--- config.mk ---
export PLATFORM = asap7
export DESIGN_NAME = lsu_mem_access_flat
export DESIGN_NICKNAME = d
export VERILOG_FILES = /design/src/rtl/lsu_mem_access_pkg.sv /design/src/rtl/lsu_mem_access_if.sv /design/src/rtl/lsu_lane_align.sv /design/src/rtl/lsu_mem_access.sv /design/src/flat_wrapper.sv
export SDC_FILE = /design/constraint.sdc
export NUM_CORES = 1
export LEC_CHECK = 0
export BUFFER_PORTS_ARGS = -buffer_cell BUFx2_ASAP7_75t_R
export CORE_MARGIN = 2
export CORE_UTILIZATION = 56
export CORNER = TC
export DETAILED_ROUTE_END_ITERATION = 8
export GPL_TIMING_DRIVEN = 1
export PLACE_DENSITY_LB_ADDON = 0.2
export SYNTH_ARGS = -nofsm -noshare
export SYNTH_HDL_FRONTEND = slang
export SYNTH_SLANG_ARGS = --single-unit
--- constraint.sdc ---
# times in ps, capacitances in fF
create_clock -name clk -period 430 [get_ports clk]
set_clock_uncertainty 15 [all_clocks]
set_input_delay 21.5 -clock clk [delete_from_list [all_inputs] [get_ports clk]]
set_output_delay 21.5 -clock clk [all_outputs]
set_load 5 [all_outputs]
--- src/rtl/lsu_mem_access_pkg.sv ---
// Shared definitions for the load/store access stage.
//   LSU_SIZE_*      : request size encodings (11 is handled as word)
//   lsu_state_e     : access sequencer states
//   lsu_size_mask   : byte-lane mask of an access before lane positioning
//   lsu_is_split    : true when an access crosses a word boundary
package lsu_mem_access_pkg;

   localparam logic [1:0] LSU_SIZE_B = 2'b00;
   localparam logic [1:0] LSU_SIZE_H = 2'b01;
   localparam logic [1:0] LSU_SIZE_W = 2'b10;

   typedef enum logic [1:0] {
      LSU_IDLE   = 2'd0,
      LSU_FIRST  = 2'd1,
      LSU_SECOND = 2'd2,
      LSU_RESP   = 2'd3
   } lsu_state_e;

   function automatic logic [3:0] lsu_size_mask(input logic [1:0] size);
      case (size)
         LSU_SIZE_B: return 4'b0001;
         LSU_SIZE_H: return 4'b0011;
         default:    return 4'b1111;
      endcase
   endfunction

   // size[1] covers both the word encoding and the reserved 11
   function automatic logic lsu_is_split(input logic [1:0] size, input logic [1:0] off);
      return ((size == LSU_SIZE_H) && (off == 2'd3)) || (size[1] && (off != 2'd0));
   endfunction

endpackage

--- src/rtl/lsu_mem_access_if.sv ---
// Request/response and RAM-side bundle of the load/store access stage.
//   slave  : the access stage (takes requests, drives the RAM)
//   master : execute stage plus data RAM (offers requests, returns read data)
interface lsu_mem_access_if #(
   parameter int unsigned ADDR_W = 32
);
   logic              req_valid_i;
   logic              req_ready_o;
   logic              req_we_i;
   logic [1:0]        req_size_i;
   logic              req_unsigned_i;
   logic [ADDR_W-1:0] req_addr_i;
   logic [31:0]       req_wdata_i;
   logic              resp_valid_o;
   logic [31:0]       resp_rdata_o;
   logic [ADDR_W-1:0] ram_r_addr_o;
   logic              ram_w_en_o;
   logic [ADDR_W-1:0] ram_w_addr_o;
   logic [31:0]       ram_w_data_o;
   logic [3:0]        ram_w_sel_o;
   logic [31:0]       ram_r_data_i;

   modport slave (
      input  req_valid_i, req_we_i, req_size_i, req_unsigned_i, req_addr_i, req_wdata_i,
             ram_r_data_i,
      output req_ready_o, resp_valid_o, resp_rdata_o,
             ram_r_addr_o, ram_w_en_o, ram_w_addr_o, ram_w_data_o, ram_w_sel_o
   );

   modport master (
      output req_valid_i, req_we_i, req_size_i, req_unsigned_i, req_addr_i, req_wdata_i,
             ram_r_data_i,
      input  req_ready_o, resp_valid_o, resp_rdata_o,
             ram_r_addr_o, ram_w_en_o, ram_w_addr_o, ram_w_data_o, ram_w_sel_o
   );
endinterface

--- src/rtl/lsu_lane_align.sv ---
// Combinational byte-lane alignment for the load/store access stage.
//   size, off, is_unsigned : captured request size, address offset, extension mode
//   wdata                  : right-justified store data
//   lo, hi                 : first / second RAM words of a load (hi = 0 if not split)
//   sel_first/data_first   : byte enables and data for the first word
//   sel_second/data_second : byte enables and data for the second word
//   rdata                  : aligned and extended load result
module lsu_lane_align
   import lsu_mem_access_pkg::*;
(
   input  logic [1:0]  size,
   input  logic [1:0]  off,
   input  logic        is_unsigned,
   input  logic [31:0] wdata,
   input  logic [31:0] lo,
   input  logic [31:0] hi,
   output logic [3:0]  sel_first,
   output logic [31:0] data_first,
   output logic [3:0]  sel_second,
   output logic [31:0] data_second,
   output logic [31:0] rdata
);
   logic [2:0]  back;
   logic [31:0] shifted;

   always_comb begin
      back        = 3'd4 - {1'b0, off};
      // 4-bit result: lanes pushed past bit 3 belong to the second word
      sel_first   = lsu_size_mask(size) << off;
      data_first  = wdata << {off, 3'b000};
      sel_second  = lsu_size_mask(size) >> back;
      data_second = wdata >> {back, 3'b000};
      shifted     = 32'({hi, lo} >> {off, 3'b000});
      case (size)
         LSU_SIZE_B: rdata = {{24{~is_unsigned & shifted[7]}}, shifted[7:0]};
         LSU_SIZE_H: rdata = {{16{~is_unsigned & shifted[15]}}, shifted[15:0]};
         default:    rdata = shifted;
      endcase
   end
endmodule

--- src/rtl/lsu_mem_access.sv ---
// Load/store access stage in front of the data RAM. Accepts one request per
// handshake, issues one or two word accesses (two when the access crosses a
// word boundary) and returns a one-cycle response pulse with load data.
//   clk, rst : clock, synchronous active-high reset
//   bus      : request/response handshake and RAM port (slave side)
module lsu_mem_access
   import lsu_mem_access_pkg::*;
#(
   parameter int unsigned ADDR_W = 32
)(
   input logic              clk,
   input logic              rst,
   lsu_mem_access_if.slave  bus
);
   lsu_state_e        state;
   logic              cap_we;
   logic              cap_uns;
   logic [1:0]        cap_size;
   logic [ADDR_W-1:0] cap_addr;
   logic [31:0]       cap_wdata;
   logic [31:0]       lo;
   logic              resp_valid;
   logic [31:0]       resp_rdata;

   logic [1:0]        off;
   logic              split;
   logic [ADDR_W-1:0] base;
   logic [ADDR_W-1:0] base_next;
   logic [31:0]       align_lo;
   logic [31:0]       align_hi;
   logic [31:0]       load_data;
   logic [3:0]        sel_first;
   logic [3:0]        sel_second;
   logic [31:0]       data_first;
   logic [31:0]       data_second;

   always_comb begin
      off       = cap_addr[1:0];
      split     = lsu_is_split(cap_size, off);
      base      = {cap_addr[ADDR_W-1:2], 2'b00};
      base_next = base + ADDR_W'(4);
      // The final word is fed straight from the RAM so the result is ready
      // on the edge that enters RESP; only the first word needs a register.
      align_lo  = (state == LSU_FIRST)  ? bus.ram_r_data_i : lo;
      align_hi  = (state == LSU_SECOND) ? bus.ram_r_data_i : '0;
   end

   lsu_lane_align u_align (
      .size        (cap_size),
      .off         (off),
      .is_unsigned (cap_uns),
      .wdata       (cap_wdata),
      .lo          (align_lo),
      .hi          (align_hi),
      .sel_first   (sel_first),
      .data_first  (data_first),
      .sel_second  (sel_second),
      .data_second (data_second),
      .rdata       (load_data)
   );

   always_ff @(posedge clk) begin
      if (rst) begin
         state      <= LSU_IDLE;
         cap_we     <= 1'b0;
         cap_uns    <= 1'b0;
         cap_size   <= '0;
         cap_addr   <= '0;
         cap_wdata  <= '0;
         lo         <= '0;
         resp_valid <= 1'b0;
         resp_rdata <= '0;
      end else begin
         resp_valid <= 1'b0;
         case (state)
            LSU_IDLE: begin
               if (bus.req_valid_i) begin
                  cap_we    <= bus.req_we_i;
                  cap_uns   <= bus.req_unsigned_i;
                  cap_size  <= bus.req_size_i;
                  cap_addr  <= bus.req_addr_i;
                  cap_wdata <= bus.req_wdata_i;
                  state     <= LSU_FIRST;
               end
            end
            LSU_FIRST: begin
               lo <= bus.ram_r_data_i;
               if (split) begin
                  state <= LSU_SECOND;
               end else begin
                  state      <= LSU_RESP;
                  resp_valid <= 1'b1;
                  resp_rdata <= cap_we ? '0 : load_data;
               end
            end
            LSU_SECOND: begin
               state      <= LSU_RESP;
               resp_valid <= 1'b1;
               resp_rdata <= cap_we ? '0 : load_data;
            end
            LSU_RESP: state <= LSU_IDLE;
         endcase
      end
   end

   always_comb begin
      bus.ram_r_addr_o = '0;
      bus.ram_w_addr_o = '0;
      bus.ram_w_en_o   = 1'b0;
      bus.ram_w_sel_o  = '0;
      bus.ram_w_data_o = '0;
      case (state)
         LSU_FIRST: begin
            bus.ram_r_addr_o = base;
            bus.ram_w_addr_o = base;
            if (cap_we) begin
               bus.ram_w_en_o  = 1'b1;
               bus.ram_w_sel_o = sel_first;
               bus.ram_w_data_o = data_first;
            end
         end
         LSU_SECOND: begin
            bus.ram_r_addr_o = base_next;
            bus.ram_w_addr_o = base_next;
            if (cap_we) begin
               bus.ram_w_en_o  = 1'b1;
               bus.ram_w_sel_o = sel_second;
               bus.ram_w_data_o = data_second;
            end
         end
         default: ;
      endcase
      // A reset arriving mid-access must not let the pending write land
      if (rst) bus.ram_w_en_o = 1'b0;
   end

   assign bus.req_ready_o  = (state == LSU_IDLE);
   assign bus.resp_valid_o = resp_valid;
   assign bus.resp_rdata_o = resp_rdata;

endmodule

--- src/flat_wrapper.sv ---
// flat-port wrapper written by rule: the top's interface ports become plain ports
module lsu_mem_access_flat import lsu_mem_access_pkg::*;
#(
   parameter int unsigned ADDR_W = 32
)
  (clk, rst, bus_req_valid_i, bus_req_we_i, bus_req_size_i, bus_req_unsigned_i, bus_req_addr_i, bus_req_wdata_i, bus_ram_r_data_i, bus_req_ready_o, bus_resp_valid_o, bus_resp_rdata_o, bus_ram_r_addr_o, bus_ram_w_en_o, bus_ram_w_addr_o, bus_ram_w_data_o, bus_ram_w_sel_o);
  lsu_mem_access_if #(.ADDR_W(ADDR_W)) bus_i ();
  input logic clk;
  input logic rst;
  input wire logic [$bits(bus_i.req_valid_i)-1:0] bus_req_valid_i;
  input wire logic [$bits(bus_i.req_we_i)-1:0] bus_req_we_i;
  input wire logic [$bits(bus_i.req_size_i)-1:0] bus_req_size_i;
  input wire logic [$bits(bus_i.req_unsigned_i)-1:0] bus_req_unsigned_i;
  input wire logic [$bits(bus_i.req_addr_i)-1:0] bus_req_addr_i;
  input wire logic [$bits(bus_i.req_wdata_i)-1:0] bus_req_wdata_i;
  input wire logic [$bits(bus_i.ram_r_data_i)-1:0] bus_ram_r_data_i;
  output wire logic [$bits(bus_i.req_ready_o)-1:0] bus_req_ready_o;
  output wire logic [$bits(bus_i.resp_valid_o)-1:0] bus_resp_valid_o;
  output wire logic [$bits(bus_i.resp_rdata_o)-1:0] bus_resp_rdata_o;
  output wire logic [$bits(bus_i.ram_r_addr_o)-1:0] bus_ram_r_addr_o;
  output wire logic [$bits(bus_i.ram_w_en_o)-1:0] bus_ram_w_en_o;
  output wire logic [$bits(bus_i.ram_w_addr_o)-1:0] bus_ram_w_addr_o;
  output wire logic [$bits(bus_i.ram_w_data_o)-1:0] bus_ram_w_data_o;
  output wire logic [$bits(bus_i.ram_w_sel_o)-1:0] bus_ram_w_sel_o;
  assign bus_i.req_valid_i = bus_req_valid_i;
  assign bus_i.req_we_i = bus_req_we_i;
  assign bus_i.req_size_i = bus_req_size_i;
  assign bus_i.req_unsigned_i = bus_req_unsigned_i;
  assign bus_i.req_addr_i = bus_req_addr_i;
  assign bus_i.req_wdata_i = bus_req_wdata_i;
  assign bus_i.ram_r_data_i = bus_ram_r_data_i;
  assign bus_req_ready_o = bus_i.req_ready_o;
  assign bus_resp_valid_o = bus_i.resp_valid_o;
  assign bus_resp_rdata_o = bus_i.resp_rdata_o;
  assign bus_ram_r_addr_o = bus_i.ram_r_addr_o;
  assign bus_ram_w_en_o = bus_i.ram_w_en_o;
  assign bus_ram_w_addr_o = bus_i.ram_w_addr_o;
  assign bus_ram_w_data_o = bus_i.ram_w_data_o;
  assign bus_ram_w_sel_o = bus_i.ram_w_sel_o;
  lsu_mem_access #(.ADDR_W(ADDR_W)) u_core (.clk(clk), .rst(rst), .bus(bus_i));
endmodule
Yosys cells after proc, flatten, opt, wreduce, memory -nomap -nowiden
Index checks and enable logic that the tools add are counted.
{ "word_totals": {"regBits": 135, "output_inout_bits": 135} }
{ "classes": {"mux": 22, "addsub": 2, "n_bitwise": 3, "shift": 5, "n_eq_ne": 7, "n_reduce_logical": 10} }
{ "ops": {"columns": ["cell", "n"], "rows": [
  ["one-hot mux 32 bit (2 select lines)", 4],
  ["two-way mux 32 bit", 6],
  [">> shifter 64 x 5 -> 32 bit", 1],
  ["adder 32 x 3 -> 32 bit (second input constant)", 1],
  ["<< shifter 32 x 5 -> 32 bit", 1],
  [">> shifter 32 x 6 -> 32 bit", 1],
  ["one-hot mux 4 bit (2 select lines)", 2],
  ["two-way mux 4 bit", 2],
  ["one-hot mux 2 bit (4 select lines)", 1],
  ["== test 2 bit (second input constant)", 3],
  ["two-way mux 1 bit", 5],
  ["== test 2 x 1 -> 1 bit (second input constant)", 2],
  ["zero test 2 bit", 2],
  ["inequality test 2 bit (second input constant)", 2],
  ["AND reduction 2 bit", 2],
  ["nonzero test 2 bit", 2],
  ["<< shifter 4 x 2 -> 4 bit", 1],
  [">> shifter 4 x 3 -> 4 bit", 1],
  ["subtractor 3 x 2 -> 3 bit (first input constant)", 1],
  ["bitwise AND 1 bit", 2],
  ["logical AND 1 bit", 2],
  ["two-way mux 2 bit", 1],
  ["one-hot mux 1 bit (2 select lines)", 1],
  ["OR reduction 2 bit", 1],
  ["other kinds (2)", 2]
]} }

Depth between registers and ports, before layout
Gate-level depths: netlist (run 1).
{ "logic_depth": {"ltp_word": 8, "mapped_depth": 9, "mapped_depth_nobuf": 6} }

By module
Synthesis (run 1) repeated with hierarchy kept, for this count alone.
{ "hier_totals": {"cells_unflattened": 1264, "area_unflattened_um2": 144.473} }
{ "by_module_without_submodules": {"columns": ["mod", "instances", "cells_each", "area_each_um2"], "rows": [
  ["lsu_mem_access", 1, 886, 106.755],
  ["lsu_lane_align", 1, 378, 37.718]
]} }

Least setup slack after synthesis (run 1)
No wires, ideal clock.
{ "synth_path": {"path_type": "register to output", "from": "register u_core.cap_addr[2]", "to": "output bus_ram_w_addr_o[31]", "path_stages_with_launch": 9, "path_buffers": 2, "path_slack_ps": 36.4, "arrival_ps": 357.1, "path_cell_list": "DFFHQNx1 > OR5x1 > BUFx3 > OR4x1 > OR4x1 > OR3x1 > XOR2x2 > AND2x4 > BUFx2"} }
{ "synth_via": {"elab_chain_len": 2} }
{ "synth_lines": {"columns": ["element", "line", "rtl"], "rows": [
  ["start, declared", "lsu_mem_access.sv:19", "logic [ADDR_W-1:0] cap_addr;"],
  ["start signal, assigned", "lsu_mem_access.sv:81", "cap_addr <= bus.req_addr_i;"],
  ["adder 32 x 3 -> 32 bit", "lsu_mem_access.sv:41", "base_next = base + ADDR_W'(4);"],
  ["one-hot mux 32 bit (2 select lines)", null, null],
  ["end, declared", "flat_wrapper.sv:22", "output wire logic [$bits(bus_i.ram_w_addr_o)-1:0] bus_ram_w_addr_o;"]
]} }
Every way passes these cells.

Worst setup path after layout (run 1)
{ "layout_path": {"from": "register u_core.cap_addr[6]", "to": "output bus_ram_r_addr_o[31]"} }
{ "layout_via": {"elab_chain_len": 2} }
{ "layout_lines": {"columns": ["element", "line", "rtl"], "rows": [
  ["adder 32 x 3 -> 32 bit", "lsu_mem_access.sv:41", null],
  ["one-hot mux 32 bit (2 select lines)", "lsu_mem_access.sv:112", "case (state)"],
  ["end, declared", "flat_wrapper.sv:20", "output wire logic [$bits(bus_i.ram_r_addr_o)-1:0] bus_ram_r_addr_o;"]
]} }
Every way passes these cells.

==> results of run 1 <==
-- power by group through the flow --
stage / sequential [mW] / clock, mW / combinational, mW
after floorplan: 0.503 / 0 / 0.513
after global placement: 0.516 / 0 / 0.585
after detailed placement: 0.516 / 0 / 0.587
after CTS: 0.495 / 0.414 / 0.674
after global routing: 0.498 / 0.428 / 0.722
final: 0.496 / 0.417 / 0.700
-- layer usage --
layer	vias to the layer above	part of all wire, %
M3	1132	51
M7	-	0
M5	4	4.2
M1	4773	-
M2	6840	30
M4	182	14
M6	0	0.023
-- through the flow --
stage | worst slack, ps | area, um^2
global route | -21.62 | 178.3
detailed placement | 37.61 | 146.5
floorplan | 36.41 | 132.5
CTS | -10.05 | 175.5
global placement | 41.39 | 146.5
finish | -12.50 | 178.3
-- sequential cells by signal (all words and copies together), names as in the netlist --
| name | count |
|---|---|
| u_core.cap_uns | 1 |
| u_core.cap_wdata | 32 |
| u_core.cap_size | 2 |
| u_core.state | 2 |
| u_core.bus.resp_rdata_o | 32 |
| u_core.cap_we | 1 |
| u_core.cap_addr | 32 |
| u_core.lo | 32 |
| u_core.bus.resp_valid_o | 1 |
-- critical path: stages (launching register included) --
cell and delay (ps):
DFFHQNx1 54, OR5x1 57, OR4x1 51, OR4x1 47
OR3x1 36, XOR2x2 37, AND2x4 20, BUFx6f 18
-- cells in the mapped netlist, drive strengths merged (11+ instances only) --
cell	number
DFFHQN	135
BUF	126
OA211	93
INV	92
NAND2	86
AND2	70
AO21	54
OA21	54
NOR2	51
AND3	48
OR3	43
OR2	35
AO32	28
OAI22	25
AO22	15
XOR2	12
AOI211	11
AOI21	11
OA221	11
-- layout make-up --
class,instances,area (um^2),area share [%]
tap,112,3.266,1.832
tie,4,0.1750,0.09813
inverter,92,4.097,2.298
timing repair buffer,579,44.92,25.19
clock buffer,20,4.447,2.494
multi-input combinational,729,80.10,44.93
clock inverter,12,1.866,1.047
sequential,135,39.42,22.11
-- worst paths after layout --
| path | endpoint | slack, ps | depth (start not counted) |
|---|---|---|---|
| hold / removal | u_core.bus.resp_rdata_o[20] | 2 | 5 |
| setup / recovery | bus_ram_r_addr_o[31] | -12 | 7 |
| setup reg to reg | u_core.bus.resp_rdata_o[26] | 27 | 7 |
| hold reg to reg | u_core.bus.resp_rdata_o[15] | 49 | 2 |
-- kinds of logic (layout without fill, tap and decap cells) --
group	count (synthesis)	in the layout	share of synthesized area [%]
compound gates	359	359	34.21
other cells	1	4	0.03303
xor+xnor	21	21	2.543
simple gates	349	349	23.32
buf+inv	218	703	10.16
flops	135	135	29.73
-- repair_timing --
item	in CTS	in global routing
setup buffers	24	12
hold buffers	272	10
hold endpoints to repair	112	10
gates resized for setup	30	34
endpoints found under the setup margin	67	34
pin swaps	12	13
==> impl_metrics.env, run 1 <==
export IMPL_wl_um=4260
export IMPL_drv_slew=0
export IMPL_busiest_layer="M3"
export IMPL_m3_usage_pct=27.47
export IMPL_grtUsagem2_pct=26.16
export IMPL_num_fill_cells=1037
export IMPL_timing_rr_start="u_core.cap_addr[0]"
export IMPL_avgRoutedWirePerCell_um=2.531
export IMPL_cp_start_kind="flop"
export IMPL_layout_nets=1661
export IMPL_p_per_area_nw_per_um2=9049
export IMPL_dieArea_um2=375.5
export IMPL_switching_share_pct=36.77
export IMPL_port_buffer_count=233
export IMPL_synth_top_cell_area_share_pct=29.73
export IMPL_final_common_cell="BUFx2"
export IMPL_cts_root_buf="BUFx4"
export IMPL_ys_seq_area_share_pct=29.73
export IMPL_vias=12931
export IMPL_power_switching_mw=0.5932
export IMPL_grt_max_degree=116
export IMPL_max_clock_freq_mhz=2260
export IMPL_worst_pin_slew_ps=230.3
export IMPL_wl_m4_um=597
export IMPL_irDropWorstVdd_v=0.003795
export IMPL_startpoint="u_core.cap_addr[6]"
export IMPL_initial_core_util_pct=57.31
export IMPL_hold_slack_ps=1.936
export IMPL_drive_above_1_share_pct=59.77
export IMPL_use_m4_pct=5.209
export IMPL_netlist_instances=1083
export IMPL_final_setup_tns_ps=-50.80
export IMPL_grt_pass1_wl_um=6174
export IMPL_avgSynthCellArea_um2=0.1223
export IMPL_outcome="finished, violations left"
export IMPL_min_path_type="primary input to flop"
export IMPL_required_ps=394
export IMPL_clock_latency_ps=85
export IMPL_endpoint_kind="output pin"
export IMPL_drt_initial_drc_count=452
export IMPL_htree_levels=4
export IMPL_clk_pin_slew_ps=16
export IMPL_grt_ovfl_total=0
export IMPL_min_from="bus_ram_r_data_i[12]"
export IMPL_cp_arrival_ps=406
export IMPL_grt_pass1_vias=11564
export IMPL_ant_nets=0
export IMPL_grt_setup_unrepaired="yes"
export IMPL_final_cell_mix="BUFx2 (493), DFFHQNx1 (132), OA211x2 (93)"
export IMPL_routabilityCongestion=0.5872
export IMPL_power_clock_fraction_pct=25.8
export IMPL_crit_fanout=4
export IMPL_setup_slack_ps=-12.50
export IMPL_dp_cells=1333
export IMPL_stdcell_count=1683
export IMPL_wl_m3_um=2182
export IMPL_setup_viol=8
export IMPL_worst_setup_path_type="flop to output pin"
export IMPL_globalRouteTotalUtil_pct=12.87
export IMPL_row_count=56
export IMPL_wl_m2_um=1299
export IMPL_hold_violations=0
export IMPL_syn_area_um2=132.4
export IMPL_clockBufferDepth=2
export IMPL_syn_to_final_growth_pct=34.65
export IMPL_fin_util_pct=77.16
export IMPL_cts_tree="done"
export IMPL_p_leak_nw=172.6
export IMPL_total_power_mw=1.613
export IMPL_io_pins=238
export IMPL_post_route_period_util_pct=102.9
export IMPL_place_detailed_hpwl_um=2695
export IMPL_fp_dieH_um=19.38
export IMPL_numCtsBuffers=17
export IMPL_core_area_um2=231.1
export IMPL_cap_violations=0
export IMPL_min_period_ps=442.5
export IMPL_synth_area_top_cells="DFFHQNx1 (30%), OA211x2 (8.2%), BUFx2 (6.3%), NAND2x1 (5.7%), AND2x2 (4.6%)"
export IMPL_drtPass1Iterations=4
export IMPL_antenna_cells=0
export IMPL_violations="setup timing"
export IMPL_cts_sinks=135
export IMPL_p_int_mw=1.020
export IMPL_power_share_combinational_pct=43.4
export IMPL_relSlewSlack_pct=28.04
export IMPL_drc=0
export IMPL_synth_seq_cells=135
export IMPL_die_w_um=19.38
export IMPL_seqPwrFrac_pct=30.8
export IMPL_yosysWarnings=1
export IMPL_asyncSetResetFlopFracSynth_pct=0
export IMPL_via_per_inst=7.683
export IMPL_ys_flop_type="DFFHQNx1"
export IMPL_ys_types=36
export IMPL_yosysTopAreaCell="DFFHQNx1"
(Power assumes the default switching activity.)
==> run 2: changes to the inputs <==
Settings changed: PLACE_DENSITY set to 0.83, PLACE_DENSITY_LB_ADDON 0.2 to not set.
==> run 2 against run 1 <==
  * The run still ends with setup timing unresolved
  * Global-route usage up 0.31 points
  * Fmax down 3.0%
  * Die area unchanged
  * Cell count about the same
  * Critical path type unchanged
  * Routed wire length up 5.2%
  * Flip-flop and latch count unchanged
  * Critical path depth unchanged
==> impl_metrics.env, run 2 (synthesis gave the netlist of run 1 again) <==
export IMPL_outcome="finished, violations left"
export IMPL_violations="setup timing"
export IMPL_globalRouteTotalUtil_pct=13.18
export IMPL_grt_max_degree=116
export IMPL_drv_slew=0
export IMPL_clockBufferDepth=2
export IMPL_final_common_cell="BUFx2"
export IMPL_wl_um=4482
export IMPL_multiInputGateArea_um2=80.25
export IMPL_initial_core_util_pct=57.31
export IMPL_num_fill_cells=1005
export IMPL_grt_ovfl_total=0
export IMPL_grt_setup_unrepaired="yes"
export IMPL_antenna_cells=0
export IMPL_endpoint_kind="output pin"
export IMPL_power_share_combinational_pct=41.9
export IMPL_power_clock_fraction_pct=27.9
export IMPL_drc=0
export IMPL_setup_viol=16
export IMPL_cts_root_buf="BUFx4"
export IMPL_routabilityCongestion=0.6073
export IMPL_stdcell_count=1682
export IMPL_port_buffer_count=233
export IMPL_fp_dieH_um=19.38
export IMPL_setup_slack_ps=-26.32
export IMPL_clk_pin_slew_ps=17
export IMPL_power_switching_mw=0.5920
export IMPL_numCtsBuffers=17
export IMPL_min_period_ps=456.3
export IMPL_required_ps=394
export IMPL_post_route_period_util_pct=106.1
export IMPL_place_detailed_hpwl_um=2720
export IMPL_final_cell_mix="BUFx2 (499), DFFHQNx1 (132), OA211x2 (93)"
export IMPL_cts_sinks=135
export IMPL_worst_pin_slew_ps=204.0
export IMPL_seqPwrFrac_pct=30.2
export IMPL_drt_initial_drc_count=435
export IMPL_layout_nets=1660
export IMPL_cp_arrival_ps=420
export IMPL_p_per_area_nw_per_um2=9322
export IMPL_min_path_type="primary input to flop"
export IMPL_final_setup_tns_ps=-161.9
export IMPL_relSlewSlack_pct=36.26
export IMPL_grt_pass1_wl_um=6309
export IMPL_dp_cells=1335
export IMPL_hold_slack_ps=0.9462
export IMPL_avgRoutedWirePerCell_um=2.665
export IMPL_drtPass1Iterations=4
export IMPL_max_clock_freq_mhz=2191
export IMPL_dieArea_um2=375.5
export IMPL_worst_setup_path_type="flop to output pin"
export IMPL_irDropWorstVdd_v=0.004588
export IMPL_fin_util_pct=77.18
export IMPL_ff_latch_area_um2=39.42
export IMPL_crit_fanout=4
export IMPL_hold_violations=0
export IMPL_row_count=56
export IMPL_drive_above_1_share_pct=59.75
export IMPL_cp_start_kind="flop"
export IMPL_core_area_um2=231.1
export IMPL_clock_latency_ps=91
export IMPL_p_int_mw=1.070
export IMPL_via_per_inst=7.831
export IMPL_die_w_um=19.38
export IMPL_ant_nets=0
export IMPL_grt_pass1_vias=11701
export IMPL_io_pins=238
export IMPL_vias=13171
export IMPL_syn_to_final_growth_pct=34.67
export IMPL_cap_violations=0
export IMPL_p_leak_nw=172.9
export IMPL_pre_cts_slack_ps=42.40
export IMPL_switching_share_pct=35.61
export IMPL_cts_tree="done"
export IMPL_htree_levels=4
[run 2: layer usage]
layer  vias up  global-route usage (%)  share of wire, %  wire length, um
M1        4772                       -                 -                -
M2        6928                   26.37                30             1330
M3        1278                   28.59                51             2279
M4         193                   5.355                15              665
M5           0                   3.544               4.6              207
M6           0                       0                 0                0
M7           -                       0                 0                0
[run 2: path summary, 6_finish.rpt]
check	from	endpoint	slack [ps]	cells past startpoint
hold reg to reg	u_core.bus.resp_rdata_o[15]	u_core.bus.resp_rdata_o[15]	49	2
hold / removal	bus_ram_r_data_i[8]	u_core.lo[8]	0.9	5
setup reg to reg	u_core.state[1]	u_core.bus.resp_rdata_o[26]	20	6
setup / recovery	u_core.cap_addr[13]	bus_ram_w_addr_o[21]	-26	7
[run 2: through the flow]
step | cell area (um^2) | total power, mW
after detailed placement | 146.5 | 1.103
after CTS | 175.6 | 1.624
after global placement | 146.5 | 1.097
final | 178.3 | 1.662
after floorplan | 132.5 | 1.015
after global routing | 178.3 | 1.693
[run 2: what timing repair did]
| action | 4_1_cts | 5_1_grt |
|---|---|---|
| endpoints found under the setup margin | 47 | 42 |
| resized for setup | 24 | 47 |
| pin swaps | 11 | 12 |
| setup buffers | 17 | 7 |
| gates cloned | 1 | 0 |
| endpoints found under the hold margin | 110 | 12 |
| hold buffers | 278 | 12 |
[run 2: area by class of cell]
cell class	instances	share of cell area, %
tie	4	0.09811
multi-input combinational	730	45.00
timing repair buffer	577	24.96
sequential	135	22.11
clock buffer	24	3.164
tap	112	1.831
inverter	92	2.297
clock inverter	8	0.5396
[run 2: power by group through the flow]
stage	combinational, mW	clock (mW)	sequential [mW]
floorplan	0.513	0	0.503
global placement	0.583	0	0.514
detailed placement	0.588	0	0.515
CTS	0.667	0.459	0.498
global route	0.717	0.474	0.503
finish	0.697	0.464	0.501
[run 2: worst max-delay path, cell delays in order (launching register included)]
cell and delay [ps]:
DFFHQNx1 58, OR4x1 48, OR4x1 54, OR3x1 46, OR3x1 39, XOR2x2 39, AND2x4 22, BUFx6f 20
==> run 3: changes to the inputs <==
Settings changed: ABC_AREA set to 1.
==> run 3 against run 2 <==
  * The run now ends clean
  * Register-to-register slack hardly changed
  * Die area increased by 2.9%
  * Via count down 2.2%
  * Non-clock buffer count is 73 lower
  * Clock-buffer cell count unchanged
  * Critical path type unchanged
  * Largest cell class unchanged
==> impl_metrics.env, run 3 <==
export IMPL_cp_slowest_stage_delay_ps=75
export IMPL_cts_tree="done"
export IMPL_outcome="complete, no violations"
export IMPL_syn_to_final_growth_pct=27.82
export IMPL_drtPass1Iterations=4
export IMPL_via_per_inst=7.332
export IMPL_grt_pass1_vias=11640
export IMPL_grt_pass1_wl_um=6123
export IMPL_antenna_cells=0
export IMPL_wl_um=3994
export IMPL_synth_top_cell_area_share_pct=28.69
export IMPL_synth_comb_area_leader="compound AO/OA/AOI/OAI gates"
export IMPL_numCtsBuffers=17
export IMPL_port_buffer_count=233
export IMPL_crit_fanout=15
export IMPL_power_clock_fraction_pct=25.6
export IMPL_ys_flop_type="DFFHQNx1"
export IMPL_routabilityCongestion=0.6043
export IMPL_synth_fa_ha_area_share_pct=0
export IMPL_avgSynthCellArea_um2=0.1126
export IMPL_grt_ovfl_total=0
export IMPL_drc=0
export IMPL_initial_core_util_pct=57.33
export IMPL_yosysWarnings=1
export IMPL_grt_setup_unrepaired="no"
export IMPL_synth_xor_area_share_pct=0.2338
export IMPL_p_leak_nw=164.4
export IMPL_avgRoutedWirePerCell_um=2.273
export IMPL_vias=12882
export IMPL_irDropWorstVdd_v=0.003407
export IMPL_switching_share_pct=39.14
export IMPL_power_share_combinational_pct=41.5
export IMPL_ys_seq_area_share_pct=28.69
export IMPL_hold_violations=0
export IMPL_row_count=57
export IMPL_p_int_mw=0.8983
export IMPL_cap_violations=0
export IMPL_netlist_instances=1219
export IMPL_cts_root_buf="BUFx4"
export IMPL_min_path_type="primary input to flop"
export IMPL_synth_compound_area_share_pct=33.72
export IMPL_synthSimpleGateAreaFrac_pct=25.71
export IMPL_io_pins=238
export IMPL_endpoint_kind="output pin"
export IMPL_ys_top_cells_by_count="INVx1 (152), NAND2x1 (144), DFFHQNx1 (135)"
export IMPL_dieArea_um2=386.2
export IMPL_fin_util_pct=73.28
export IMPL_clockBufferDepth=2
export IMPL_fp_dieH_um=19.65
export IMPL_cp_start_kind="flop"
export IMPL_synth_most_common_cell="INVx1"
export IMPL_cts_sinks=135
export IMPL_relSlewSlack_pct=33.90
export IMPL_clock_latency_ps=84
export IMPL_min_period_ps=418.1
export IMPL_drt_initial_drc_count=242
export IMPL_final_setup_tns_ps=0
export IMPL_ant_nets=0
export IMPL_final_cell_mix="BUFx2 (472), INVx1 (148), NAND2x1 (141)"
export IMPL_place_detailed_hpwl_um=2791
export IMPL_drive_above_1_share_pct=43.58
export IMPL_worst_pin_slew_ps=211.5
export IMPL_synth_seq_cells=135
export IMPL_setup_viol=0
export IMPL_post_route_period_util_pct=97.23
export IMPL_yosysTopAreaCell="DFFHQNx1"
export IMPL_worst_path_buf_inv=3
export IMPL_p_per_area_nw_per_um2=8418
export IMPL_ys_types=37
export IMPL_worst_setup_path_type="flop to output pin"
export IMPL_synth_area_top_cells="DFFHQNx1 (29%), NAND2x1 (9.2%), AOI21x1 (8.8%), NOR2x1 (7.3%), OAI21x1 (6.8%)"
export IMPL_asyncSetResetFlopFracSynth_pct=0
export IMPL_layout_nets=1733
export IMPL_seqPwrFrac_pct=32.9
export IMPL_cpLargestDelayFamily="buffers and inverters"
export IMPL_htree_levels=4
export IMPL_power_switching_mw=0.5778
export IMPL_core_area_um2=239.3
export IMPL_clk_pin_slew_ps=15
export IMPL_grt_max_degree=114
export IMPL_drv_slew=0
export IMPL_cp_arrival_ps=382
export IMPL_required_ps=394
export IMPL_die_w_um=19.65
export IMPL_max_clock_freq_mhz=2392
export IMPL_final_common_cell="BUFx2"
export IMPL_syn_area_um2=137.2
export IMPL_globalRouteTotalUtil_pct=12.19
export IMPL_crit_chain="BUFx4f > NAND2x1 > INVx4 > OA22x2 > AO21x1 > AO32x1 > BUFx2"
export IMPL_critPathSlowestCell="DFFHQNx2"
==> run 3: cell count changes after synthesis, sizes merged, moves of 34 or more <==
cell   before  now
AOI21      11  103
OAI21      10   80
INV        92  158
NOR2       51  117
NAND2      86  146
OA211      93   47
AO21       54   94
OR2        35    1
==> run 3: metrics by stage <==
step	worst slack [ps]	area (um^2)	hold WS (ps)	power, mW	std cells
finish	11.92	175.4	3.445	1.476	1757
global route	0.1295	175.4	0.5999	1.513	1757
CTS	0.3762	174.3	1.873	1.464	1750
detailed placement	9.114	151.0	44.19	1.043	1475
global placement	19.10	151.0	43.96	1.038	1475
floorplan	82.75	137.3	18.53	0.9637	1222
==> run 3: worst paths after layout <==
check / cells past startpoint / start / slack (ps) / end
setup / recovery: 7 / u_core.cap_addr[0] / 12 / bus_ram_w_data_o[7]
hold / removal: 6 / bus_ram_r_data_i[30] / 3 / u_core.lo[30]
setup reg to reg: 8 / u_core.cap_addr[1] / 20 / u_core.bus.resp_rdata_o[21]
hold reg to reg: 3 / u_core.bus.resp_rdata_o[30] / 55 / u_core.bus.resp_rdata_o[30]
==> run 3: power by group through the flow <==
stage,logic [mW],clock network [mW],registers (mW)
after floorplan,0.476,0,0.488
after global placement,0.542,0,0.496
after detailed placement,0.547,0,0.496
after CTS,0.600,0.379,0.485
after global routing,0.635,0.391,0.487
final,0.613,0.379,0.485
==> run 3: logic make-up after synthesis <==
group           after synthesis
flops                       135
xor+xnor                      2
other cells                   1
buf+inv                     273
compound gates              419
simple gates                389
==> run 3: timing repair <==
action | in CTS | in global routing
hold buffers | 238 | 0
setup buffers | 5 | 7
resized for setup | 8 | 17
setup endpoints to repair | 91 | 46
hold endpoints to repair | 126 | 0
pin swaps | 3 | 2
==> run 3: area by class of cell <==
type                            instances  area [um^2]
Tap cell                              114        3.324
Multi-Input combinational cell        810        82.44
Fill cell                            1136        63.96
Tie cell                                4       0.1750
Clock buffer                           24        4.491
Sequential cell                       135        39.44
Inverter                              158        7.188
Clock inverter                          8       0.6998
Timing Repair Buffer                  504        37.63
==> run 3: worst register-to-register path, stage delays in order (launching register included) <==
cell and delay [ps]:
DFFHQNx2 59, BUFx3 67, AND2x4 63, INVx2 26
AO221x1 40, AOI21x1 17, BUFx6f 40, OAI21x1 47
AOI21x1 16
==> run 3: per-layer routing <==
layer	track usage [%]	routed length [um]	vias to the layer above
M1	-	-	4842
M2	25.27	1237	6608
M3	24.98	1955	1221
M4	4.878	601	209
M5	4.112	200	2
M6	0	0	0
M7	0	0	-
